[src/rtl/max_pcx_unpacker_if.sv]
// PCX unpacker bus: FIFO read side plus the packet valid/ready output
// and the status counters. The slave modport belongs to the unpacker;
// the master modport is the FIFO/host side.
interface max_pcx_unpacker_if #(
  parameter int PKT_W = 124,
  parameter int CNT_W = 16
);
  logic             max_pcx_empty;
  logic             max_pcx_almost_empty;
  logic [31:0]      max_pcx_data;
  logic             max_pcx_read;
  logic [PKT_W-1:0] pcx_pkt;
  logic             pcx_pkt_vld;
  logic             pcx_pkt_rdy;
  logic [CNT_W-1:0] pkt_count;
  logic [CNT_W-1:0] drop_count;
  logic             fmt_err;

  modport slave (
    input  max_pcx_empty, max_pcx_almost_empty, max_pcx_data, pcx_pkt_rdy,
    output max_pcx_read, pcx_pkt, pcx_pkt_vld, pkt_count, drop_count, fmt_err
  );

  modport master (
    output max_pcx_empty, max_pcx_almost_empty, max_pcx_data, pcx_pkt_rdy,
    input  max_pcx_read, pcx_pkt, pcx_pkt_vld, pkt_count, drop_count, fmt_err
  );
endinterface

[src/rtl/max_pcx_unpacker.sv]
// Pulls 32-bit words from the PCX FIFO, reassembles each group of WORDS
// words into one PKT_W-bit packet and offers it on a valid/ready output.
// Packets whose top (valid) bit is clear are counted and discarded.
module max_pcx_unpacker #(
  parameter int PKT_W = 124,
  parameter int WORDS = 4,
  parameter int CNT_W = 16
) (
  input logic                gclk,
  input logic                arst_l,
  max_pcx_unpacker_if.slave  bus
);
  localparam int WC_W   = $clog2(WORDS);
  // word 0 carries only the top slice of the packet; its upper bits must be 0
  localparam int HEAD_W = PKT_W - 32 * (WORDS - 1);

  typedef enum logic {ST_ASSEMBLE, ST_HOLD} state_t;

  state_t           r_state;
  logic             r_en;        // blocks reads during the first cycle out of reset
  logic             r_rd_vld;    // a read was accepted last cycle, data is on the bus now
  logic             r_guard;     // last read took the final word; flags may be stale
  logic [WC_W-1:0]  r_word_cnt;
  logic [PKT_W-1:0] r_asm;
  logic [PKT_W-1:0] r_pkt;
  logic             r_vld;
  logic             r_fmt_err;
  logic [CNT_W-1:0] r_pkt_cnt;
  logic [CNT_W-1:0] r_drop_cnt;

  logic             w_room;
  logic             w_read;
  logic             w_last;
  logic             w_accept;
  logic             w_out_free;
  logic [PKT_W-1:0] w_full;

  // words received plus the one in flight must leave room in the packet
  assign w_room     = ({1'b0, r_word_cnt} + {{WC_W{1'b0}}, r_rd_vld}) < (WC_W+1)'(WORDS);
  assign w_read     = r_en & ~bus.max_pcx_empty & ~r_guard & (r_state == ST_ASSEMBLE) & w_room;
  assign w_last     = r_rd_vld & (r_word_cnt == WC_W'(WORDS - 1));
  assign w_accept   = r_vld & bus.pcx_pkt_rdy;
  assign w_out_free = ~r_vld | bus.pcx_pkt_rdy;
  // completed packet as it looks in the cycle the final word arrives
  assign w_full     = {r_asm[PKT_W-1:32], bus.max_pcx_data};

  assign bus.max_pcx_read = w_read;
  assign bus.pcx_pkt      = r_pkt;
  assign bus.pcx_pkt_vld  = r_vld;
  assign bus.pkt_count    = r_pkt_cnt;
  assign bus.drop_count   = r_drop_cnt;
  assign bus.fmt_err      = r_fmt_err;

  // assembly FSM, FIFO read pipeline, output register and counters
  always_ff @(posedge gclk or negedge arst_l) begin
    if (!arst_l) begin
      r_state    <= ST_ASSEMBLE;
      r_en       <= 1'b0;
      r_rd_vld   <= 1'b0;
      r_guard    <= 1'b0;
      r_word_cnt <= '0;
      r_asm      <= '0;
      r_pkt      <= '0;
      r_vld      <= 1'b0;
      r_fmt_err  <= 1'b0;
      r_pkt_cnt  <= '0;
      r_drop_cnt <= '0;
    end else begin
      r_en     <= 1'b1;
      r_rd_vld <= w_read;
      r_guard  <= w_read & bus.max_pcx_almost_empty;
      // consumed output empties unless a new packet lands below
      if (w_accept) r_vld <= 1'b0;
      case (r_state)
        ST_ASSEMBLE: begin
          if (r_rd_vld) begin
            if (r_word_cnt == '0) begin
              r_asm[PKT_W-1 -: HEAD_W] <= bus.max_pcx_data[HEAD_W-1:0];
              if (|bus.max_pcx_data[31:HEAD_W]) r_fmt_err <= 1'b1;
            end
            for (int k = 1; k < WORDS; k++) begin
              if (r_word_cnt == WC_W'(k)) r_asm[(WORDS-1-k)*32 +: 32] <= bus.max_pcx_data;
            end
            if (w_last) begin
              r_word_cnt <= '0;
              if (!w_full[PKT_W-1]) begin
                r_drop_cnt <= r_drop_cnt + 1'b1;
              end else if (w_out_free) begin
                r_pkt     <= w_full;
                r_vld     <= 1'b1;
                r_pkt_cnt <= r_pkt_cnt + 1'b1;
              end else begin
                r_state <= ST_HOLD;
              end
            end else begin
              r_word_cnt <= r_word_cnt + 1'b1;
            end
          end
        end
        ST_HOLD: begin
          // held packet moves up in the same cycle the old one is taken
          if (w_accept) begin
            r_pkt     <= r_asm;
            r_vld     <= 1'b1;
            r_pkt_cnt <= r_pkt_cnt + 1'b1;
            r_state   <= ST_ASSEMBLE;
          end
        end
      endcase
    end
  end
endmodule

[src/flat_wrapper.sv]
// flat-port wrapper written by rule: the top's interface ports become plain ports
module max_pcx_unpacker_flat 
#(
  parameter int PKT_W = 124,
  parameter int WORDS = 4,
  parameter int CNT_W = 16
)
  (gclk, arst_l, bus_max_pcx_empty, bus_max_pcx_almost_empty, bus_max_pcx_data, bus_pcx_pkt_rdy, bus_max_pcx_read, bus_pcx_pkt, bus_pcx_pkt_vld, bus_pkt_count, bus_drop_count, bus_fmt_err);
  max_pcx_unpacker_if #(.PKT_W(PKT_W), .CNT_W(CNT_W)) bus_i ();
  input logic gclk;
  input logic arst_l;
  input wire logic [$bits(bus_i.max_pcx_empty)-1:0] bus_max_pcx_empty;
  input wire logic [$bits(bus_i.max_pcx_almost_empty)-1:0] bus_max_pcx_almost_empty;
  input wire logic [$bits(bus_i.max_pcx_data)-1:0] bus_max_pcx_data;
  input wire logic [$bits(bus_i.pcx_pkt_rdy)-1:0] bus_pcx_pkt_rdy;
  output wire logic [$bits(bus_i.max_pcx_read)-1:0] bus_max_pcx_read;
  output wire logic [$bits(bus_i.pcx_pkt)-1:0] bus_pcx_pkt;
  output wire logic [$bits(bus_i.pcx_pkt_vld)-1:0] bus_pcx_pkt_vld;
  output wire logic [$bits(bus_i.pkt_count)-1:0] bus_pkt_count;
  output wire logic [$bits(bus_i.drop_count)-1:0] bus_drop_count;
  output wire logic [$bits(bus_i.fmt_err)-1:0] bus_fmt_err;
  assign bus_i.max_pcx_empty = bus_max_pcx_empty;
  assign bus_i.max_pcx_almost_empty = bus_max_pcx_almost_empty;
  assign bus_i.max_pcx_data = bus_max_pcx_data;
  assign bus_i.pcx_pkt_rdy = bus_pcx_pkt_rdy;
  assign bus_max_pcx_read = bus_i.max_pcx_read;
  assign bus_pcx_pkt = bus_i.pcx_pkt;
  assign bus_pcx_pkt_vld = bus_i.pcx_pkt_vld;
  assign bus_pkt_count = bus_i.pkt_count;
  assign bus_drop_count = bus_i.drop_count;
  assign bus_fmt_err = bus_i.fmt_err;
  max_pcx_unpacker #(.PKT_W(PKT_W), .WORDS(WORDS), .CNT_W(CNT_W)) u_core (.gclk(gclk), .arst_l(arst_l), .bus(bus_i));
endmodule
[config.mk]
export PLATFORM = asap7
export DESIGN_NAME = max_pcx_unpacker_flat
export DESIGN_NICKNAME = d
export VERILOG_FILES = /design/src/rtl/max_pcx_unpacker_if.sv /design/src/rtl/max_pcx_unpacker.sv /design/src/flat_wrapper.sv
export SDC_FILE = /design/constraint.sdc
export NUM_CORES = 1
export LEC_CHECK = 0
export BUFFER_PORTS_ARGS = -buffer_cell BUFx2_ASAP7_75t_R
export CAP_MARGIN = 20
export CORE_MARGIN = 2
export CORE_UTILIZATION = 50
export CORNER = BC
export CTS_BUF_LIST = BUFx4_ASAP7_75t_R
export DETAILED_ROUTE_END_ITERATION = 8
export PLACE_DENSITY = 0.84
export SETUP_SLACK_MARGIN = 50.0
export SYNTH_ARGS = -nofsm -noshare
export SYNTH_HDL_FRONTEND = slang
export SYNTH_SLANG_ARGS = --single-unit
export TNS_END_PERCENT = 100
[constraint.sdc]
# times in ps, capacitances in fF
create_clock -name gclk -period 660 [get_ports gclk]
set_input_delay 99 -clock gclk [delete_from_list [all_inputs] [get_ports gclk]]
set_output_delay 99 -clock gclk [all_outputs]
set_load 10 [all_outputs]
==> impl_metrics.env, run 1 <==
export IMPL_status="finished clean"
export IMPL_max_slew_margin_pct=21.11
export IMPL_tns_ps=0
export IMPL_grt_usage_pct=8.283
export IMPL_diodes=0
export IMPL_multi_input_area_um2=60.39
export IMPL_hold_buffers=0
export IMPL_syn_inst=1142
export IMPL_postCtsSetupRepairBufs=0
export IMPL_grt_setup_unrepaired="false"
export IMPL_syn2layout_area_growth_pct=19.54
export IMPL_synth_top_area_share_pct=60.13
export IMPL_synth_distinct_cells=26
export IMPL_p_leak_uw=0.09628
export IMPL_cts_tree="done"
export IMPL_startpoint_type="register"
export IMPL_max_vdd_ir_drop_uv=4386
export IMPL_clock_skew_ps=4.185
export IMPL_final_instance_count_excl_fill=1785
export IMPL_cts_reportedPaths_clkPinSlew_ps=13
export IMPL_period_share_pct=63.64
export IMPL_place_hpwl_um=2497
export IMPL_crit_type="register to register"
export IMPL_cts_root_buf="BUFx4"
export IMPL_cts_max_path_buffers=3
export IMPL_remaining_drc_errors=0
export IMPL_wl_um=3680
export IMPL_fill_cells=1710
export IMPL_die_y_um=23.06
export IMPL_maxCapViolCount=0
export IMPL_drive_gt1_share_pct=27.69
export IMPL_hold_start="bus_max_pcx_almost_empty"
export IMPL_drt_iter0_markers=252
export IMPL_fmax_ghz=2.381
export IMPL_htree_levels=2
export IMPL_cts_repair_resized=0
export IMPL_hp_class="input pin to register"
export IMPL_placed_cell_area_um2=209.0
export IMPL_dieArea_um2=531.6
export IMPL_cp_max_fo=49
export IMPL_vias_per_cell=6.569
export IMPL_fin_crit_ps=420.0
export IMPL_critPathArrivalTime_ps=486
export IMPL_route_antenna_remaining_nets=0
export IMPL_critical_path_endpoint_type="register"
export IMPL_synthTopCellsByArea="DFFASRHQNx1, NOR2x1, AO21x1"
export IMPL_die_w_um=23.06
export IMPL_place_inst=1707
export IMPL_yosys_area_top_type="DFFASRHQNx1"
export IMPL_rows=69
export IMPL_drt_first_pass_iters=4
export IMPL_layout_commonest_cell="TIEHIx1"
export IMPL_grt_pass1_vias=10824
export IMPL_stdcell_area_um2=217.1
export IMPL_tightest_slew_ps=252.5
export IMPL_syn_area_um2=181.6
export IMPL_place_congestion=0.5673
export IMPL_grt_max_degree=146
export IMPL_finalHoldViolCount=0
export IMPL_vias=11725
export IMPL_insertion_delay_ps=73
export IMPL_r2r_start="u_core.r_state"
export IMPL_regArea_um2=109.2
export IMPL_coreArea_um2=353.1
export IMPL_cp_required_ps=726
export IMPL_final_util_pct=61.47
export IMPL_critPathLaunch="u_core.r_state"
export IMPL_yosysSeqAreaShare_pct=60.13
export IMPL_num_nets_final=1658
export IMPL_setup_ws_ps=240.0
export IMPL_io_buffers=195
export IMPL_io_pins=196
export IMPL_drv_slew=0
export IMPL_mostFrequentLayoutCells="TIEHIx1, DFFASRHQNx1, BUFx2, INVx1, NOR2x1"
export IMPL_yosys_warnings=1
export IMPL_power_density_nw_per_um2=16950
export IMPL_initial_core_util_pct=51.42
export IMPL_grt_pass1_wl_um=5794
export IMPL_dpl_worst_slack_ps=276.2
export IMPL_syn_avg_cell_area_um2=0.1590
export IMPL_cts_sinks=288
export IMPL_finalSetupViolCount=0
export IMPL_grt_overflow_total=0
export IMPL_ys_ff_latch=288
export IMPL_cts_made_buffers=48
export IMPL_wl_per_cell_um=2.062
-- routing by layer --
| layer | routed length (um) | track usage, % |
|---|---|---|
| M4 | 464 | 3.957 |
| M5 | 151 | 2.238 |
| M6 | 0 | 0 |
| M3 | 1783 | 16.43 |
| M7 | 0 | 0 |
| M2 | 1279 | 18.10 |
-- logic make-up (layout without fill, tap and decap cells) --
| logic type | count (synthesis) | count (layout) | share of synthesized area (%) |
|---|---|---|---|
| AND/OR/NAND/NOR | 300 | 300 | 14.74 |
| AO/OA/AOI/OAI | 294 | 294 | 16.05 |
| other | 1 | 289 | 0.02409 |
| buffers and inverters | 232 | 449 | 6.640 |
| XOR/XNOR | 27 | 27 | 2.417 |
| flip-flops | 288 | 288 | 60.13 |
-- sequential cells by signal (all words and copies together) (netlist names) --
register and flops:
u_core.bus.drop_count 16, u_core.bus.fmt_err 1, u_core.bus.pcx_pkt 124, u_core.bus.pcx_pkt_vld 1
u_core.bus.pkt_count 16, u_core.r_asm 124, u_core.r_en 1, u_core.r_guard 1
u_core.r_rd_vld 1, u_core.r_state 1, u_core.r_word_cnt 2
-- synth_stat cells --
cell,number
XNOR2x1,4
TIEHIx1,1
OR3x1,11
OA21x2,97
BUFx2,62
BUFx3,2
AO21x1,128
AOI21x1,32
OR2x2,7
OR4x2,2
INVx2,1
OR3x4,2
OR4x1,6
OA211x2,32
XNOR2x2,23
AND2x2,6
OR5x1,7
NAND2x1,124
INVx1,167
AND5x1,1
AND3x1,2
NOR2x1,130
AO32x1,1
OAI21x1,4
AND4x2,2
DFFASRHQNx1,288
-- final cells by class --
cell class | instances | share of cell area, %
clock buffers | 68 | 3.197
clock inverters | 8 | 0.2149
inverters | 168 | 3.392
multi-input cells | 621 | 27.82
flip-flops and latches | 288 | 50.30
well taps | 138 | 1.854
tie cells | 289 | 5.824
repair buffers | 205 | 7.402
-- report_power, final --
group / total (uW) / internal (uW) / leakage (uW) / switching (uW)
Combinational: 1850 / 688 / 0.0575 / 1160
Clock: 477 / 246 / 0.00544 / 231
Sequential: 1360 / 1130 / 0.0333 / 228
Total: 3680 / 2060 / 0.0963 / 1620
-- worst paths after layout --
path	end	slack, ps	cells past startpoint
max	u_core.r_asm[66]	240	5
min	u_core.r_guard	39	2
max reg2reg	u_core.r_asm[66]	240	5
min reg2reg	u_core.bus.pcx_pkt[7]	39	1
max in group asynchronous	u_core.r_asm[27]	507	3
min in group asynchronous	u_core.bus.pcx_pkt[107]	41	2
-- critical path: stages (launching register included) --
cell and delay [ps]:
DFFASRHQNx1 115, BUFx3 62, AND3x2 80, BUFx3 47, NOR2x1 12, AO21x1 17
-- metrics by stage --
| step | total power (uW) | hold slack [ps] |
|---|---|---|
| after detailed placement | 3222 | 39.22 |
| after floorplan | 2880 | 38.04 |
| after CTS | 3696 | 35.51 |
| after global routing | 3800 | 32.18 |
| final | 3679 | 38.85 |
| after global placement | 3204 | 39.23 |
Note: power is estimated with default switching activity, not from simulation.
==> run 2, diff against run 1 <==
--- a/config.mk
+++ b/config.mk
@@ -5,6 +5,7 @@
 export SDC_FILE = /design/constraint.sdc
 export NUM_CORES = 1
 export LEC_CHECK = 0
+export ABC_AREA = 1
 export BUFFER_PORTS_ARGS = -buffer_cell BUFx2_ASAP7_75t_R
 export CAP_MARGIN = 20
 export CORE_MARGIN = 2
@@ -12,7 +13,7 @@
 export CORNER = BC
 export CTS_BUF_LIST = BUFx4_ASAP7_75t_R
 export DETAILED_ROUTE_END_ITERATION = 8
-export PLACE_DENSITY = 0.84
+export PLACE_DENSITY = 0.87
 export SETUP_SLACK_MARGIN = 50.0
 export SYNTH_ARGS = -nofsm -noshare
 export SYNTH_HDL_FRONTEND = slang
==> constraint.sdc (replaced) <==
# times in ps, capacitances in fF
create_clock -name gclk -period 370 [get_ports gclk]
set_input_delay 55.5 -clock gclk [delete_from_list [all_inputs] [get_ports gclk]]
set_output_delay 55.5 -clock gclk [all_outputs]
set_load 10 [all_outputs]
==> run 2 against run 1 <==
Register-to-register slack lost 140 ps. Highest routed layer unchanged. Synthesized area is 5.7% higher. Clock skew rose by 0.63 ps. Cell count rose by 12%. Clock power rose by 83%. Sequential cell count did not move.
==> impl_metrics.env, run 2 <==
export IMPL_path_delay_family="buffers and inverters"
export IMPL_postCtsSetupRepairBufs=0
export IMPL_p_leak_uw=0.1011
export IMPL_synthArstFlopShare_pct=100.0
export IMPL_wl_per_cell_um=1.946
export IMPL_cts_reportedPaths_clkPinSlew_ps=12
export IMPL_die_y_um=23.59
export IMPL_cts_tree="done"
export IMPL_m4WireLength_um=487
export IMPL_startpoint_type="register"
export IMPL_wl_um=3886
export IMPL_cts_sinks=288
export IMPL_grt_overflow_total=0
export IMPL_yosysSeqAreaShare_pct=56.88
export IMPL_crit_type="register to output pin"
export IMPL_drt_first_pass_iters=4
export IMPL_drt_iter0_markers=372
export IMPL_cp_required_ps=315
export IMPL_place_hpwl_um=2745
export IMPL_dpl_worst_slack_ps=132.5
export IMPL_finalHoldViolCount=0
export IMPL_grt_max_degree=82
export IMPL_initial_core_util_pct=51.36
export IMPL_cts_repair_resized=0
export IMPL_vias_per_cell=6.384
export IMPL_clock_skew_ps=4.813
export IMPL_slowest_delay_ps=54
export IMPL_grt_pass1_wl_um=6125
export IMPL_synth_top_area_share_pct=56.88
export IMPL_p_int_uw=3557
export IMPL_status="finished clean"
export IMPL_grt_setup_unrepaired="false"
export IMPL_io_pins=196
export IMPL_synth_most_common_cell="DFFASRHQNx1"
export IMPL_cts_root_buf="BUFx4"
export IMPL_hp_class="input pin to register"
export IMPL_syn_area_um2=191.9
export IMPL_syn_inst=1298
export IMPL_regArea_um2=109.2
export IMPL_critical_path_endpoint_type="output pin"
export IMPL_fmax_ghz=3.369
export IMPL_p_total_uw=6348
export IMPL_cpMaxStageDelayCell="DFFASRHQNx1"
export IMPL_die_w_um=23.59
export IMPL_place_congestion=0.5564
export IMPL_dieArea_um2=556.6
export IMPL_num_nets_final=1863
export IMPL_power_density_nw_per_um2=27530
export IMPL_coreArea_um2=373.7
export IMPL_route_antenna_remaining_nets=0
export IMPL_grt_pass1_vias=11899
export IMPL_synth_common_cells="DFFASRHQNx1, INVx1, NOR2x1, AO21x1, NAND2x1"
export IMPL_p_clk_share_pct=13.7
export IMPL_remaining_drc_errors=0
export IMPL_period_share_pct=80.22
export IMPL_p_sw_uw=2791
export IMPL_cts_max_path_buffers=3
export IMPL_cts_made_buffers=49
export IMPL_yosys_area_top_type="DFFASRHQNx1"
export IMPL_final_instance_count_excl_fill=1997
export IMPL_place_inst=1882
export IMPL_m3_length_um=1912
export IMPL_rows=71
export IMPL_max_slew_margin_pct=38.68
export IMPL_synth_distinct_cells=27
export IMPL_synthTopCellsByArea="DFFASRHQNx1, NOR2x1, AO21x1"
export IMPL_fin_crit_ps=296.8
export IMPL_tightest_slew_ps=196.2
export IMPL_htree_levels=2
export IMPL_io_buffers=195
export IMPL_p_seq_share_pct=35.6
export IMPL_syn2layout_area_growth_pct=20.12
export IMPL_diodes=0
export IMPL_max_vdd_ir_drop_uv=7677
export IMPL_synth_ff_type="DFFASRHQNx1"
export IMPL_drive_gt1_share_pct=27.44
export IMPL_drv_slew=0
export IMPL_setup_ws_ps=73.17
export IMPL_syn_avg_cell_area_um2=0.1479
export IMPL_critPathArrivalTime_ps=241
export IMPL_multi_input_area_um2=66.15
export IMPL_cp_max_fo=68
export IMPL_ys_ff_latch=288
export IMPL_layout_commonest_cell="TIEHIx1"
export IMPL_grt_usage_pct=8.307
export IMPL_tns_ps=0
export IMPL_maxCapViolCount=0
export IMPL_vias=12748
export IMPL_finalSetupViolCount=0
export IMPL_insertion_delay_ps=74
export IMPL_switching_share_pct=43.97
export IMPL_crit_chain="BUFx6f > AND4x1 > BUFx2"
export IMPL_mostFrequentLayoutCells="TIEHIx1, DFFASRHQNx1, INVx1, BUFx2, NOR2x1"
export IMPL_cp_buffers_inverters=2
export IMPL_drt_m2_wl_um=1321
export IMPL_yosys_warnings=1
export IMPL_pwr_share_comb_pct=50.6
export IMPL_fill_cells=1763
-- run 2: changes by cell type in the layout (fill, tap and decap cells not counted), sizes merged, moves of 27 or more --
cell / before / now
BUF: 273 / 322
XNOR2: 27 / 0
XOR2: 0 / 27
OA22: 0 / 33
AOI21: 32 / 5
OA211: 32 / 0
AO21: 128 / 158
INV: 176 / 272
NOR2: 130 / 197
-- run 2: power groups by stage --
stage                     logic, uW  clock network, uW  registers, uW
after floorplan                2700                  0           2240
after global placement         3160                  0           2280
after detailed placement       3200                  0           2290
after CTS                      3220                879           2260
after global routing           3330                923           2290
final                          3210                872           2260
-- run 2: layer usage --
metal	global-route usage (%)	vias up	share of wire, %
M2	18.01	6992	34
M4	3.418	174	13
M6	0	0	0
M1	-	4712	-
M3	17.05	870	49
M5	2.247	0	4.2
M7	0	-	0
-- run 2: final cells by class --
type                            instances  share of cell area (%)
Clock buffer                           70                   3.099
Clock inverter                         10                  0.2593
Inverter                              262                   4.996
Multi-Input combinational cell        684                   28.69
Sequential cell                       288                   47.35
Tap cell                              142                   1.796
Tie cell                              289                   5.483
Timing Repair Buffer                  252                   8.328
-- run 2: cells by family (layout without fill, tap and decap cells) --
family | Yosys count | after routing | share of synthesized area, %
XOR/XNOR | 27 | 27 | 2.256
buffers and inverters | 325 | 594 | 8.659
AND/OR/NAND/NOR | 359 | 359 | 16.68
AO/OA/AOI/OAI | 298 | 298 | 15.50
flip-flops | 288 | 288 | 56.88
other | 1 | 289 | 0.02279
-- run 2: path summary, 6_finish.rpt --
path / from / endpoint / slack (ps) / depth (start not counted)
setup / recovery: u_core.r_state / bus_max_pcx_read / 73 / 3
hold / removal: bus_pcx_pkt_rdy / u_core.r_state / 7 / 4
setup reg to reg: u_core.r_word_cnt[1] / u_core.bus.pkt_count[10] / 104 / 6
hold reg to reg: u_core.bus.fmt_err / u_core.bus.fmt_err / 38 / 1
max in group asynchronous: arst_l / u_core.bus.pcx_pkt[42] / 231 / 4
min in group asynchronous: arst_l / u_core.bus.drop_count[8] / 10 / 3
-- run 2: through the flow --
stage	cell area, um^2	utilization [%]	hold slack (ps)
floorplan	204.5	-	35.90
global placement	220.3	58.94	37.59
detailed placement	220.3	58.94	36.93
CTS	230.5	61.68	2.171
global route	230.6	61.70	0.2835
finish	230.6	61.70	6.659
-- run 2: timing repair --
| action | in CTS | in global routing |
|---|---|---|
| hold endpoints to repair | 84 | 8 |
| hold buffers | 34 | 1 |
| endpoints found under the setup margin | 0 | 0 |
-- run 2: worst min-delay path, stage by stage --
cell     delay [ps]
BUFx2            10
NOR2x1            8
INVx1            10
OAI22x1           7
==> run 3, diff against run 2 <==
==> constraint.sdc (replaced) <==
# times in ps, capacitances in fF
create_clock -name gclk -period 240 [get_ports gclk]
set_input_delay 36 -clock gclk [delete_from_list [all_inputs] [get_ports gclk]]
set_output_delay 36 -clock gclk [all_outputs]
set_load 10 [all_outputs]
==> run 3 against run 2 <==
Hold slack gained 2.6 ps. Largest cell class unchanged. Combinational power grew 82%. Highest routed layer unchanged. Critical path depth rose by 1. Register-to-register slack worse by 93 ps.
==> impl_metrics.env, run 3 (synthesis results as in run 2) <==
export IMPL_crit_type="register to output pin"
export IMPL_num_nets_final=2061
export IMPL_insertion_delay_ps=75
export IMPL_crit_chain="NOR2x2 > NAND2x1 > AND4x1 > BUFx6f"
export IMPL_cts_root_buf="BUFx4"
export IMPL_layout_commonest_cell="TIEHIx1"
export IMPL_grt_pass1_vias=13172
export IMPL_rows=71
export IMPL_die_w_um=23.59
export IMPL_fill_cells=1492
export IMPL_cts_reportedPaths_clkPinSlew_ps=14
export IMPL_reg2regPathDepth=10
export IMPL_route_antenna_remaining_nets=0
export IMPL_path_delay_family="simple AND/OR/NAND/NOR gates"
export IMPL_die_y_um=23.59
export IMPL_grt_usage_pct=9.637
export IMPL_cp_required_ps=204
export IMPL_max_slew_margin_pct=61.42
export IMPL_initial_core_util_pct=51.36
export IMPL_status="finished clean"
export IMPL_dieArea_um2=556.6
export IMPL_io_pins=196
export IMPL_critPathArrivalTime_ps=204
export IMPL_place_congestion=0.5662
export IMPL_slowest_delay_ps=49
export IMPL_regArea_um2=109.2
export IMPL_place_inst=1894
export IMPL_max_vdd_ir_drop_uv=10800
export IMPL_drv_slew=0
export IMPL_cpMaxStageDelayCell="DFFASRHQNx1"
export IMPL_critPathLaunch="u_core.r_word_cnt[1]"
export IMPL_syn2layout_area_growth_pct=34.49
export IMPL_period_share_pct=99.84
export IMPL_drt_first_pass_iters=4
export IMPL_clock_skew_ps=5.549
export IMPL_grt_pass1_wl_um=6998
export IMPL_cts_made_buffers=49
export IMPL_tightest_slew_ps=123.5
export IMPL_grt_setup_unrepaired="true"
export IMPL_htree_levels=2
export IMPL_mostFrequentLayoutCells="TIEHIx1, DFFASRHQNx1, BUFx2, INVx1, NOR2x1"
export IMPL_r2r_start="u_core.r_word_cnt[1]"
export IMPL_critical_path_cell_count=4
export IMPL_cts_tree="done"
export IMPL_vias_per_cell=6.540
export IMPL_holdPathStages=5
export IMPL_whs_ps=9.263
export IMPL_coreArea_um2=373.7
export IMPL_hold_start="bus_max_pcx_almost_empty"
export IMPL_cts_sinks=288
export IMPL_cp_max_fo=3
export IMPL_startpoint_type="register"
export IMPL_grt_overflow_total=0
export IMPL_io_buffers=195
export IMPL_finalHoldViolCount=0
export IMPL_power_density_nw_per_um2=41450
export IMPL_drive_gt1_share_pct=37.09
export IMPL_cts_max_path_buffers=3
export IMPL_final_instance_count_excl_fill=2191
export IMPL_vias=14329
export IMPL_fmax_ghz=4.173
export IMPL_multi_input_area_um2=68.82
export IMPL_cp_buffers_inverters=1
export IMPL_finalSetupViolCount=0
export IMPL_grt_max_degree=58
export IMPL_p_leak_uw=0.1352
export IMPL_hp_class="input pin to register"
export IMPL_place_hpwl_um=2857
export IMPL_diodes=0
export IMPL_fin_crit_ps=239.6
export IMPL_wl_per_cell_um=2.209
export IMPL_maxCapViolCount=0
export IMPL_drt_iter0_markers=272
export IMPL_wl_um=4840
export IMPL_dpl_worst_slack_ps=29.89
export IMPL_remaining_drc_errors=0
export IMPL_critical_path_endpoint_type="output pin"
export IMPL_setup_ws_ps=0.3893
run 3: metrics by stage:
stage / total power, uW / setup TNS, ps / area, um^2 / util, %
floorplan: 7628 / 0 / 204.6 / -
global placement: 8413 / 0 / 221.5 / 59.26
detailed placement: 8486 / 0 / 221.5 / 59.26
CTS: 10260 / 0 / 247.1 / 66.12
global route: 10990 / -9.461 / 258.1 / 69.08
finish: 10700 / 0 / 258.1 / 69.08
run 3: power breakdown:
group	internal, uW	total (uW)	switching (uW)
Sequential	2980	3520	538
Clock	693	1340	645
Combinational	2410	5840	3430
run 3: layer usage:
metal / global-route usage, % / routed length, um / part of all wire (%)
M2: 20.46 / 1490 / 31
M3: 20.85 / 2555 / 53
M4: 3.038 / 622 / 13
M5: 2.581 / 172 / 3.6
M6: 0 / 0 / 0
M7: 0 / 0 / 0
run 3: cell type report:
cell class / instances / area share (%)
timing repair buffer: 448 / 17.01
clock buffer: 70 / 2.768
inverter: 262 / 4.631
tap: 142 / 1.604
multi-input combinational: 686 / 26.66
clock inverter: 6 / 0.1356
sequential: 288 / 42.29
tie: 289 / 4.897
run 3: worst paths after layout:
check | to | slack, ps
min in group asynchronous | u_core.r_asm[117] | 14
hold reg to reg | u_core.bus.fmt_err | 41
hold / removal | u_core.r_guard | 9
max in group asynchronous | u_core.bus.pkt_count[8] | 179
setup reg to reg | u_core.bus.pcx_pkt[74] | 11
setup / recovery | bus_max_pcx_read | 0.4
run 3: repair_timing:
item                       4_1_cts  5_1_grt
pin swaps                        2       15
hold buffers                   104        6
setup buffers                   53       36
gates resized for setup        141      143
hold endpoints to repair       165        8
cloned                          12       10
setup endpoints to repair      359      421
run 3: worst reg2reg max path, delay by kind of cell (launching register included):
kind	cells	stage delay, ps
compound gates	2	31
flops	1	49
buf+inv	5	94
simple gates	3	38
